**src/rtl/icu_wide_pkg.sv**
```systemverilog
// Opcode set and output strobe layout shared by the wide ICU, its logic unit and the bus interface.
package instructions;

  typedef enum logic [3:0] {
    OP_NOPO = 4'h0,
    OP_LD   = 4'h1,
    OP_LDC  = 4'h2,
    OP_AND  = 4'h3,
    OP_ANDC = 4'h4,
    OP_OR   = 4'h5,
    OP_ORC  = 4'h6,
    OP_XNOR = 4'h7,
    OP_STO  = 4'h8,
    OP_STOC = 4'h9,
    OP_IEN  = 4'hA,
    OP_OEN  = 4'hB,
    OP_JMP  = 4'hC,
    OP_RTN  = 4'hD,
    OP_SKZ  = 4'hE,
    OP_NOPF = 4'hF
  } instruction_t;

  // Bit positions inside the registered strobe vector.
  localparam int FLAG_WRITE    = 0;
  localparam int FLAG_JMP      = 1;
  localparam int FLAG_RTN      = 2;
  localparam int FLAG_O        = 3;
  localparam int FLAG_F        = 4;
  localparam int ICU_OUT_FLAGS = 5;

  function automatic logic is_store(instruction_t op);
    return (op == OP_STO) || (op == OP_STOC);
  endfunction

endpackage

```
**src/rtl/icu_wide_if.sv**
```systemverilog
// Instruction/result handshake bundle of the wide ICU; slave is the ICU side, master the driver side.
interface icu_wide_if
  import instructions::*;
#(
  parameter int WIDTH = 8
);
  logic               instr_valid;
  logic               instr_ready;
  instruction_t       instruction;
  logic [WIDTH-1:0]   data_in;
  logic               out_valid;
  logic               out_ready;
  logic               write;
  logic [WIDTH-1:0]   data_out;
  logic               jmp;
  logic               rtn;
  logic               flag_o;
  logic               flag_f;
  logic [WIDTH-1:0]   rr_out;

  modport slave (
    input  instr_valid, instruction, data_in, out_ready,
    output instr_ready, out_valid, write, data_out, jmp, rtn, flag_o, flag_f, rr_out
  );

  modport master (
    output instr_valid, instruction, data_in, out_ready,
    input  instr_ready, out_valid, write, data_out, jmp, rtn, flag_o, flag_f, rr_out
  );
endinterface

```
**src/rtl/icu_wide_logic_unit.sv**
```systemverilog
// Combinational bitwise logic unit: next result register value from opcode, RR and masked operand.
module icu_logic_unit
  import instructions::*;
#(
  parameter int WIDTH = 8
) (
  input  instruction_t     op,
  input  logic [WIDTH-1:0] rr,
  input  logic [WIDTH-1:0] dm,
  output logic [WIDTH-1:0] rr_next
);

  always_comb begin
    rr_next = rr;
    case (op)
      OP_LD:   rr_next = dm;
      OP_LDC:  rr_next = ~dm;
      OP_AND:  rr_next = rr & dm;
      OP_ANDC: rr_next = rr & ~dm;
      OP_OR:   rr_next = rr | dm;
      OP_ORC:  rr_next = rr | ~dm;
      OP_XNOR: rr_next = ~(rr ^ dm);
      default: rr_next = rr;
    endcase
  end

endmodule

```
**src/rtl/icu_wide.sv**
```systemverilog
// WIDTH-bit successor of the MC14500B ICU with one registered output word behind valid/ready.
// Define ICU_BITMASK_EN for per-bit IEN/OEN masks; otherwise IEN/OEN are single all-or-nothing bits.
module icu_wide
  import instructions::*;
#(
  parameter int WIDTH = 8
) (
  input  logic      clk,
  input  logic      rst,
  icu_wide_if.slave bus
);

  logic                     fire_p0;
  logic                     exec_p0;
  logic [WIDTH-1:0]         dm_p0;
  logic [WIDTH-1:0]         rr_next_p0;
  logic [WIDTH-1:0]         store_val_p0;
  logic [ICU_OUT_FLAGS-1:0] flags_p0;
  logic [WIDTH-1:0]         dout_p0;

  logic [WIDTH-1:0]         rr;
  logic                     skip;
  logic [WIDTH-1:0]         ien_mask;
  logic [WIDTH-1:0]         oen_mask;

  logic                     vld_p1;
  logic [ICU_OUT_FLAGS-1:0] flags_p1;
  logic [WIDTH-1:0]         dout_p1;

`ifdef ICU_BITMASK_EN
  logic [WIDTH-1:0] ien_q;
  logic [WIDTH-1:0] oen_q;
  assign ien_mask = ien_q;
  assign oen_mask = oen_q;
`else
  logic ien_q;
  logic oen_q;
  assign ien_mask = {WIDTH{ien_q}};
  assign oen_mask = {WIDTH{oen_q}};
`endif

  assign bus.instr_ready = ~vld_p1 | bus.out_ready;
  assign fire_p0         = bus.instr_valid & bus.instr_ready;
  // A skipped instruction is still consumed and produces a word, but touches no state.
  assign exec_p0         = fire_p0 & ~skip;
  assign dm_p0           = bus.data_in & ien_mask;
  assign store_val_p0    = (bus.instruction == OP_STOC) ? ~rr : rr;

  icu_logic_unit #(.WIDTH(WIDTH)) u_logic (
    .op      (bus.instruction),
    .rr      (rr),
    .dm      (dm_p0),
    .rr_next (rr_next_p0)
  );

  always_comb begin
    flags_p0 = '0;
    dout_p0  = '0;
    if (exec_p0) begin
      case (bus.instruction)
        OP_STO, OP_STOC: begin
          if (|oen_mask) begin
            flags_p0[FLAG_WRITE] = 1'b1;
            dout_p0              = store_val_p0 & oen_mask;
          end
        end
        OP_JMP:  flags_p0[FLAG_JMP] = 1'b1;
        OP_RTN:  flags_p0[FLAG_RTN] = 1'b1;
        OP_NOPO: flags_p0[FLAG_O]   = 1'b1;
        OP_NOPF: flags_p0[FLAG_F]   = 1'b1;
        default: ;
      endcase
    end
  end

  // ---- p0 -> p1: architectural state and the registered output word ----
  always_ff @(posedge clk) begin
    if (rst) begin
      vld_p1   <= 1'b0;
      flags_p1 <= '0;
      dout_p1  <= '0;
      rr       <= '0;
      skip     <= 1'b0;
      ien_q    <= '0;
      oen_q    <= '0;
    end else begin
      if (fire_p0) begin
        vld_p1   <= 1'b1;
        flags_p1 <= flags_p0;
        dout_p1  <= dout_p0;
      end else if (bus.out_ready) begin
        vld_p1 <= 1'b0;
      end

      if (fire_p0) begin
        if (skip) begin
          skip <= 1'b0;
        end else if (bus.instruction == OP_SKZ) begin
          skip <= (rr == '0);
        end else if (bus.instruction == OP_RTN) begin
          skip <= 1'b1;
        end
      end

      if (exec_p0) begin
        rr <= rr_next_p0;
`ifdef ICU_BITMASK_EN
        if (bus.instruction == OP_IEN) ien_q <= bus.data_in;
        if (bus.instruction == OP_OEN) oen_q <= dm_p0;
`else
        if (bus.instruction == OP_IEN) ien_q <= bus.data_in[0];
        if (bus.instruction == OP_OEN) oen_q <= dm_p0[0];
`endif
      end
    end
  end

  assign bus.out_valid = vld_p1;
  assign bus.write     = vld_p1 & flags_p1[FLAG_WRITE] & is_store(OP_STO);
  assign bus.data_out  = (vld_p1 & flags_p1[FLAG_WRITE]) ? dout_p1 : '0;
  assign bus.jmp       = vld_p1 & flags_p1[FLAG_JMP];
  assign bus.rtn       = vld_p1 & flags_p1[FLAG_RTN];
  assign bus.flag_o    = vld_p1 & flags_p1[FLAG_O];
  assign bus.flag_f    = vld_p1 & flags_p1[FLAG_F];
  assign bus.rr_out    = rr;

endmodule
```
**src/flat_wrapper.sv**
```systemverilog
// flat-port wrapper written by rule: the top's interface ports become plain ports
module icu_wide_flat import instructions::*;
#(
  parameter int WIDTH = 8
)
  (clk, rst, bus_instr_valid, bus_instruction, bus_data_in, bus_out_ready, bus_instr_ready, bus_out_valid, bus_write, bus_data_out, bus_jmp, bus_rtn, bus_flag_o, bus_flag_f, bus_rr_out);
  icu_wide_if #(.WIDTH(WIDTH)) bus_i ();
  input  logic clk;
  input  logic rst;
  input wire logic [$bits(bus_i.instr_valid)-1:0] bus_instr_valid;
  input wire logic [$bits(bus_i.instruction)-1:0] bus_instruction;
  input wire logic [$bits(bus_i.data_in)-1:0] bus_data_in;
  input wire logic [$bits(bus_i.out_ready)-1:0] bus_out_ready;
  output wire logic [$bits(bus_i.instr_ready)-1:0] bus_instr_ready;
  output wire logic [$bits(bus_i.out_valid)-1:0] bus_out_valid;
  output wire logic [$bits(bus_i.write)-1:0] bus_write;
  output wire logic [$bits(bus_i.data_out)-1:0] bus_data_out;
  output wire logic [$bits(bus_i.jmp)-1:0] bus_jmp;
  output wire logic [$bits(bus_i.rtn)-1:0] bus_rtn;
  output wire logic [$bits(bus_i.flag_o)-1:0] bus_flag_o;
  output wire logic [$bits(bus_i.flag_f)-1:0] bus_flag_f;
  output wire logic [$bits(bus_i.rr_out)-1:0] bus_rr_out;
  assign bus_i.instr_valid = bus_instr_valid;
  assign bus_i.instruction = bus_instruction;
  assign bus_i.data_in = bus_data_in;
  assign bus_i.out_ready = bus_out_ready;
  assign bus_instr_ready = bus_i.instr_ready;
  assign bus_out_valid = bus_i.out_valid;
  assign bus_write = bus_i.write;
  assign bus_data_out = bus_i.data_out;
  assign bus_jmp = bus_i.jmp;
  assign bus_rtn = bus_i.rtn;
  assign bus_flag_o = bus_i.flag_o;
  assign bus_flag_f = bus_i.flag_f;
  assign bus_rr_out = bus_i.rr_out;
  icu_wide #(.WIDTH(WIDTH)) u_core (.clk(clk), .rst(rst), .bus(bus_i));
endmodule
```
**config.mk**
```make
export PLATFORM = ihp-sg13g2
export DESIGN_NAME = icu_wide_flat
export DESIGN_NICKNAME = d
export VERILOG_FILES = /design/src/rtl/icu_wide_pkg.sv /design/src/rtl/icu_wide_if.sv /design/src/rtl/icu_wide_logic_unit.sv /design/src/rtl/icu_wide.sv /design/src/flat_wrapper.sv
export SDC_FILE = /design/constraint.sdc
export NUM_CORES = 1
export LEC_CHECK = 0
export BUFFER_PORTS_ARGS = -buffer_cell sg13g2_buf_2
export CAP_MARGIN = 40
export CORE_ASPECT_RATIO = 1.2
export CORE_MARGIN = 20
export CORE_UTILIZATION = 56
export CTS_CLUSTER_DIAMETER = 100
export DETAILED_ROUTE_END_ITERATION = 6
export PLACE_DENSITY_LB_ADDON = 0.3
export RECOVER_POWER = 100
export SLEW_MARGIN = 15
export SYNTH_ARGS = -nofsm -noshare
export SYNTH_HDL_FRONTEND = slang
export SYNTH_SLANG_ARGS = --single-unit
```
**constraint.sdc**
```tcl
create_clock -name clk -period 1.4 [get_ports clk]
set_input_delay 0.42 -clock clk [delete_from_list [all_inputs] [get_ports clk]]
set_output_delay 0.42 -clock clk [all_outputs]
set_load 0.01 [all_outputs]
```
==> results.txt, run 1 <==
----------------------------------------------------
[Pwr]
  Worst VDD drop ... roughly 2.6 mV
  Power Dens Cells ... 374 nW/µm²
  Leakage Power ... 0.107 µW

[Routing]
  Routed length per placed instance ... 20.7 µm
  Via count ... 1,777
  Routed wire length ... 6510 µm
  Vias per cell ... 5.64
  Final antenna-violating net count ... 0
  DR DRC count ... 0
  Length of the first detailed-routing pass in iterations ... 4
  Starting DRT DRC Count ... 150

[Critical path]
  Max stage delay cell, worst path ... sg13g2_dfrbpq_1
  Classification of the worst setup path ... flip-flop to primary output
  Largest fanout of any net on the critical path ... 8
  Buffers & Inverters on Critical Path ... 2
  Cell Chain, Critical Path ... and2_1 > buf_1 > and2_1 > buf_1
  Critical path arrival ... 0.89 ns
  Req. time, crit path ... just under 1 ns
  Setup crit end kind ... primary output
  Top delay family on crit path ... flip-flops
  Delay of the slowest critical-path stage ... 0.24 ns
  Type of origin of the critical path ... flip-flop

[Placement]
  DP Worst Slack ... ~0.015 ns
  Final weighted congestion in routability-driven placement ... 0.519
  # port buffers ... 38
  Placed Instances ... about 300
  Sum of net half-perimeters after detailed placement ... 5300 µm

[Floorplanning]
  Ports ... 39
  Initial Util ... between 50% and 60%
  Die Wd ... 109 µm
  Count of standard-cell rows ... 21
  Core region area ... 5410 µm²
  Die outline area ... 13,300 µm²
  N_taps ... 0
  Die Height ... 123 µm

[Clock tree]
  CTS Buf Count ... 5
  Maximum buffer depth of the clock tree ... 2
  Clock latency on the worst-skew pair ... ~0.20 ns
  Clock tree from TritonCTS ... built
  Clock tree root buffer cell ... sg13g2_buf_4
  Clock sinks ... 25
  Number of levels the H-tree was split into ... 2
  Hold_buf cts ... 0
  Number of post-CTS setup repair buffers ... 0
  Clock-pin slew reported for the worst setup and hold paths after clock tree synthesis ... ~0.040 ns
  Post-CTS sizing ... 0

[Final layout]
  Non-filler cells in the finished layout ... 315
  Area used by multi-input combinational logic ... approximately 1700 µm²
  Number of antenna cells inserted ... 0
  Layout area overhead ... 21.5%
  Filler cells ... between 200 and 300
  Fraction of layout instances using a drive strength above 1 ... 9.84%
  Count of nets after finishing ... 330
  Sequential cell area in the final layout ... 1220 µm²

[Job]
  Max-cap violations ... 0

[Global route]
  Number of global-route vias before repair ... roughly 1,800
  Grt total ovfl ... 0
  Initial antenna violation count ... 0
  Wire length of the first global-routing pass ... 10,700 µm
  Pin count of the biggest net entering global routing ... 9
  Total global-route track usage ... 7.01%

[Synthesis]
  Portion of synthesized cell area occupied by the leading cell type ... 38.5%
  Post-synth design cell area ... 3180 µm²
  Gate Count Post-Synth ... between 200 and 250
  Sequential share of the synthesized area ... 38.5%
  Unique masters post-synth ... 32
  Cell type with the largest total area after synthesis ... sg13g2_dfrbpq_1
  Avg Synthesized Cell Area ... 14.0 µm²
  List of most frequent post-synthesis cells ... sg13g2_o21ai_1 (27), sg13g2_dfrbpq_1 (25), sg13g2_and2_1 (20)
  Cell with the most instances after synthesis ... sg13g2_o21ai_1
  Number of synthesis warnings ... 1
  Number of flip-flops and latches in the synthesized netlist ... 25
  Ys flop type ... sg13g2_dfrbpq_1
  Largest cells by area after synthesis ... sg13g2_dfrbpq_1 (39%), sg13g2_o21ai_1 (7.7%), sg13g2_and2_1 (5.7%), sg13g2_nor2b_1 (4.6%), sg13g2_a21oi_1 (4.3%)

[STA]
  Pins Over Slew Limit ... 0
  Post-route minimum period ... between 1 and 1.5 ns
  Pins over their fanout limit ... 0
  Share of the cycle needed by the critical path after routing ... 93.3%
  Clk_skew ... 0.00730 ns
  Final sum of negative setup slack ... 0 ns
  Setup slack after layout ... 0.0943 ns
  Final Hold Vio Count ... 0
  Highest Clock Rate ... between 700 and 800 MHz
  Final setup violating endpoints ... 0
  Transition time of the tightest slew-check pin ... 0.218 ns
  Relative slew slack ... 91.3%
  Setup repair after global routing missed its margin ... no

[Run status]
  Outcome ... completed

[Min path]
  Type of the most critical hold path ... flip-flop to flip-flop

----------------------------------------------------
[worst reg2reg max path, stage by stage (launching register included)]
cell and delay (ns):
sg13g2_dfrbpq_1 0.22, sg13g2_nor2b_1 0.13, sg13g2_or4_1 0.18, sg13g2_buf_1 0.10
sg13g2_nor4_1 0.14, sg13g2_mux2_1 0.20, sg13g2_nor2b_1 0.08
[cell families after synthesis]
logic type | after synthesis | synth area share [%]
buffers and inverters | 23 | 6.16
multiplexers | 3 | 1.71
other | 1 | 0.228
flip-flops | 25 | 38.5
AND/OR/NAND/NOR | 112 | 32.7
AO/OA/AOI/OAI | 55 | 16.5
XOR/XNOR | 9 | 4.11
[metal layers]
metal | GRT usage [%] | routed length [µm] | part of all wire, %
Metal2 | 19.4 | 3500 | 54
Metal3 | 9.81 | 2690 | 41
Metal4 | 0.143 | 327 | 5.0
Metal5 | 0 | 0 | 0
[per-stage QoR]
stage | util [%] | hold WS [ns] | instance area, µm² | total power, µW
4_1_cts | 72.2 | 0.309 | 3910 | 1460
2_1_floorplan | - | 0.277 | 3350 | 1100
3_5_place_dp | 70.6 | 0.296 | 3820 | 1170
5_1_grt | 71.4 | 0.334 | 3860 | 1500
6_report | 71.4 | 0.303 | 3860 | 1440
3_3_place_gp | 70.6 | 0.288 | 3820 | 1160
[layout by cell type (no fill, tap or decap)]
cell type / count
sg13g2_nand3b_1: 4
sg13g2_xor2_1: 1
sg13g2_tiehi: 25
sg13g2_nor3_1: 4
sg13g2_or2_1: 5
sg13g2_or2_2: 1
sg13g2_a21oi_1: 15
sg13g2_buf_8: 1
sg13g2_buf_4: 7
sg13g2_or3_1: 1
sg13g2_a221oi_1: 1
sg13g2_nand2b_1: 8
sg13g2_inv_1: 9
sg13g2_dfrbpq_1: 25
sg13g2_nand2_1: 17
sg13g2_nor2_1: 14
sg13g2_nand4_1: 2
sg13g2_and2_1: 20
sg13g2_a22oi_1: 12
sg13g2_or4_1: 4
sg13g2_nand2b_2: 1
sg13g2_nor2b_1: 17
sg13g2_o21ai_1: 27
sg13g2_nor3_2: 1
sg13g2_buf_1: 49
sg13g2_nand3_1: 6
sg13g2_nor4_1: 5
sg13g2_mux2_1: 3
sg13g2_xnor2_1: 8
sg13g2_buf_2: 19
sg13g2_inv_2: 1
sg13g2_and4_1: 2
[sequential cells by signal (all words and copies together) (netlist names)]
signal and cells:
u_core.bus.rr_out 8, u_core.oen_q 1, u_core.ien_q 1, u_core.flags_p1 5
u_core.bus.out_valid 1, u_core.skip 1, u_core.dout_p1 8
[power by group]
part | internal [µW] | switching, µW
logic | 67.2 | 97.9
clock network | 138 | 154
registers | 976 | 10.1
total | 1180 | 262
[final cells by class]
cell class,instances,area share [%]
Inverter,7,1.03
Timing Repair Buffer,71,15.0
Sequential cell,25,31.7
Tie cell,25,4.69
Multi-Input combinational cell,179,45.3
Clock inverter,3,0.423
Clock buffer,5,1.88
[worst paths after layout]
| path | from | endpoint | slack [ns] | cells past startpoint |
|---|---|---|---|---|
| min reg2reg | u_core.flags_p1[4]$_SDFFE_PP0P_ | u_core.flags_p1[4]$_SDFFE_PP0P_ | 0.30 | 2 |
| max reg2reg | u_core.bus.out_valid$_SDFFE_PP0P_ | u_core.ien_q$_SDFFE_PP0P_ | 0.25 | 6 |
| max | u_core.bus.out_valid$_SDFFE_PP0P_ | bus_data_out[1] | 0.09 | 4 |
| min | u_core.flags_p1[4]$_SDFFE_PP0P_ | u_core.flags_p1[4]$_SDFFE_PP0P_ | 0.30 | 2 |
(Power assumes the default switching activity.)
==> inputs of run 2 (changes only) <==
- CORE_ASPECT_RATIO: 1.2 -> 0.8
- clock period: 1.4 -> 1.3 ns (I/O delays scaled with it)
==> run 2 against run 1 <==
Compared with the run above: clock power is 11% higher; critical path depth stayed put; largest power group unchanged; clock skew is 0.0037 ns higher; global-route usage is 0.13 points higher; setup slack better by 0.0048 ns; power is 8.9% higher.
==> results.txt, run 2 (synthesis results as in run 1) <==
----------------------------------------------------
[STA]
  Pins over their fanout limit ... 0 (unchanged)
  Setup repair after global routing missed its margin ... no (unchanged)
  Final setup violating endpoints ... 0 (unchanged)
  Highest Clock Rate ... 833 MHz
  Relative slew slack ... 92.9% (was 91.3%)
  Share of the cycle needed by the critical path after routing ... 92.4%
  Tightest hold margin ... 0.304 ns (was 0.303 ns)
  Post-route minimum period ... 1.20 ns
  Final Hold Vio Count ... 0 (unchanged)
  Transition time of the tightest slew-check pin ... 0.178 ns (was 0.218 ns)
  Pins Over Slew Limit ... 0 (unchanged)
  Clk_skew ... 0.0110 ns (was 0.00730 ns)

[Routing]
  Final antenna-violating net count ... 0 (unchanged)
  Routed wire length ... 6710 µm (was 6510 µm)
  Routed length per placed instance ... 21.2 µm (was 20.7 µm)
  Length of the first detailed-routing pass in iterations ... 4 (unchanged)
  Vias per cell ... 5.59 (was 5.64)
  DR DRC count ... 0 (unchanged)
  Starting DRT DRC Count ... 114 (was 150)
  Via count ... 1,773 (was 1,777)

[Critical path]
  Type of origin of the critical path ... flip-flop (unchanged)
  Setup slack, reg-to-reg ... 0.17 ns (was 0.25 ns)
  Startpoint of the worst setup timing path ... u_core.bus.out_valid$_SDFFE_PP0P_ (unchanged)
  Critical path arrival ... 0.81 ns (was 0.89 ns)
  Classification of the worst setup path ... flip-flop to primary output (unchanged)
  Setup crit end kind ... primary output (unchanged)
  Largest fanout of any net on the critical path ... 8 (unchanged)
  Critical R2R Launch ... u_core.bus.out_valid$_SDFFE_PP0P_ (unchanged)
  Req. time, crit path ... 0.91 ns (was 0.98 ns)
  Number of cells on the worst reg-to-reg path ... 6 (unchanged)
  Capturing point of the worst reg2reg path ... u_core.dout_p1[6]$_SDFFE_PP0P_ (was u_core.ien_q$_SDFFE_PP0P_)
  Endpoint of the worst setup timing path ... bus_data_out[2] (was bus_data_out[1])

[Pwr]
  Clock share of power ... 20.8% (was 20.3%)
  Fraction of power spent switching nets ... 18.8% (was 18.2%)
  Part of the power in combinational logic ... 11.7% (was 11.4%)
  Power Dens Cells ... 404 nW/µm² (was 374 nW/µm²)
  Cell internal power dissipation ... 1280 µW (was 1180 µW)
  Psw ... 296 µW (was 262 µW)
  Worst VDD drop ... 3.25 mV (was 2.57 mV)
  Leakage Power ... 0.105 µW (was 0.107 µW)
  Sequential cell fraction of total power ... 67.5% (was 68.3%)

[Floorplanning]
  Initial Util ... 58.9% (was 58.8%)
  Die Wd ... 124 µm (was 109 µm)
  Count of standard-cell rows ... 17 (was 21)
  Core region area ... 5400 µm² (was 5410 µm²)
  Die Height ... 107 µm (was 123 µm)
  Ports ... 39 (unchanged)
  Die outline area ... 13,300 µm² (about the same)
  N_taps ... 0 (unchanged)

[Clock tree]
  Clock-pin slew reported for the worst setup and hold paths after clock tree synthesis ... 0.04 ns (about the same)
  Clock tree from TritonCTS ... built (unchanged)
  Clock sinks ... 25 (unchanged)
  Number of levels the H-tree was split into ... 2 (unchanged)
  Hold_buf cts ... 0 (unchanged)
  CTS Buf Count ... 5 (unchanged)
  Maximum buffer depth of the clock tree ... 2 (unchanged)
  Clock tree root buffer cell ... sg13g2_buf_4 (unchanged)
  Clock latency on the worst-skew pair ... 0.20 ns (about the same)

[Final layout]
  Commonest cells after routing, fill and taps aside ... sg13g2_buf_1 (47), sg13g2_o21ai_1 (27), sg13g2_tiehi (25) (was sg13g2_buf_1 (49), sg13g2_o21ai_1 (27), sg13g2_dfrbpq_1 (25), sg13g2_tiehi (25), sg13g2_and2_1 (20))
  Most common library cell in the layout ignoring fill and taps ... sg13g2_buf_1 (unchanged)
  Count of nets after finishing ... 332 (was 330)
  Layout area overhead ... 22.5% (was 21.5%)
  Final cell utilization of the core ... 72.2% (was 71.4%)
  Filler cells ... 296 (was 299)
  Number of antenna cells inserted ... 0 (unchanged)
  Fraction of layout instances using a drive strength above 1 ... 11.4% (was 9.84%)
  Non-filler cells in the finished layout ... 317 (was 315)
  Final Cell Area ... 3900 µm² (was 3860 µm²)

[Placement]
  # port buffers ... 38 (unchanged)
  Dpl cell area ... 3850 µm² (was 3820 µm²)
  Sum of net half-perimeters after detailed placement ... 5400 µm (was 5300 µm)
  Final weighted congestion in routability-driven placement ... 0.514 (was 0.519)
  Placed Instances ... 309 (was 307)

[Global route]
  Initial antenna violation count ... 0 (unchanged)
  Number of global-route vias before repair ... 1,795 (was 1,757)
  Total global-route track usage ... 7.14% (was 7.01%)
  Wire length of the first global-routing pass ... 10,900 µm (was 10,700 µm)
  Pin count of the biggest net entering global routing ... 9 (unchanged)
  Grt total ovfl ... 0 (unchanged)

[Job]
  Max-cap violations ... 0 (unchanged)

[Min path]
  Type of the most critical hold path ... flip-flop to flip-flop (unchanged)
  Worst Hold Launch ... u_core.flags_p1[4]$_SDFFE_PP0P_ (unchanged)

[Run status]
  Outcome ... completed (unchanged)

----------------------------------------------------
[run 2: cell count changes in the layout (fill, tap and decap cells not counted), sizes merged]
cell	change
buf	+2
[run 2: final cells by class]
class,instances,area [µm²],share of cell area (%)
clock buffers,5,72.6,1.86
clock inverters,3,16.3,0.419
inverters,7,39.9,1.02
multi-input cells,179,1750,44.9
flip-flops and latches,25,1230,31.5
tie cells,25,181,4.66
repair buffers,73,611,15.7
[run 2: what timing repair did]
| action | CTS | global route |
|---|---|---|
| setup endpoints to repair | 4 | 8 |
| setup buffers | 0 | 0 |
| gates resized for setup | 1 | 1 |
[run 2: worst min-delay path by stage]
stage	cells past startpoint	endpoint	slack, ns
after floorplan	2	u_core.flags_p1[0]$_SDFFE_PP0P_	0.28
after global placement	2	u_core.flags_p1[4]$_SDFFE_PP0P_	0.29
after detailed placement	2	u_core.flags_p1[4]$_SDFFE_PP0P_	0.29
after CTS	2	u_core.flags_p1[4]$_SDFFE_PP0P_	0.31
after global routing	2	u_core.flags_p1[4]$_SDFFE_PP0P_	0.34
final	2	u_core.flags_p1[4]$_SDFFE_PP0P_	0.30
[run 2: metal layers]
metal   wire length, µm  GRT usage [%]  part of all wire [%]  vias up
Metal5                0              0                     0        -
Metal4              252         0.0373                   3.8        0
Metal1                -              -                     -      958
Metal3             3000           11.3                    45       56
Metal2             3460           18.3                    52      759
[run 2: power groups by stage]
stage          clock [µW]  combinational (µW)  sequential (µW)
2_1_floorplan           0                 114             1070
3_3_place_gp            0                 178             1080
3_5_place_dp            0                 181             1080
4_1_cts               335                 183             1060
5_1_grt               364                 203             1060
6_report              326                 184             1060
[run 2: critical path: stages, from the launching register on]
cell and delay [ns]:
sg13g2_dfrbpq_2 0.22, sg13g2_and2_1 0.11, sg13g2_buf_2 0.11, sg13g2_and2_1 0.10, sg13g2_buf_1 0.09
[run 2: metrics by stage]
| step | total power [µW] | TNS (ns) | setup slack [ns] |
|---|---|---|---|
| 6_report | 1570 | 0 | 0.0990 |
| 5_1_grt | 1630 | 0 | 0.0114 |
| 3_3_place_gp | 1250 | 0 | 0.00346 |
| 3_5_place_dp | 1260 | -0.176 | -0.0372 |
| 4_1_cts | 1580 | 0 | 0.0456 |
| 2_1_floorplan | 1190 | 0 | 0.0301 |
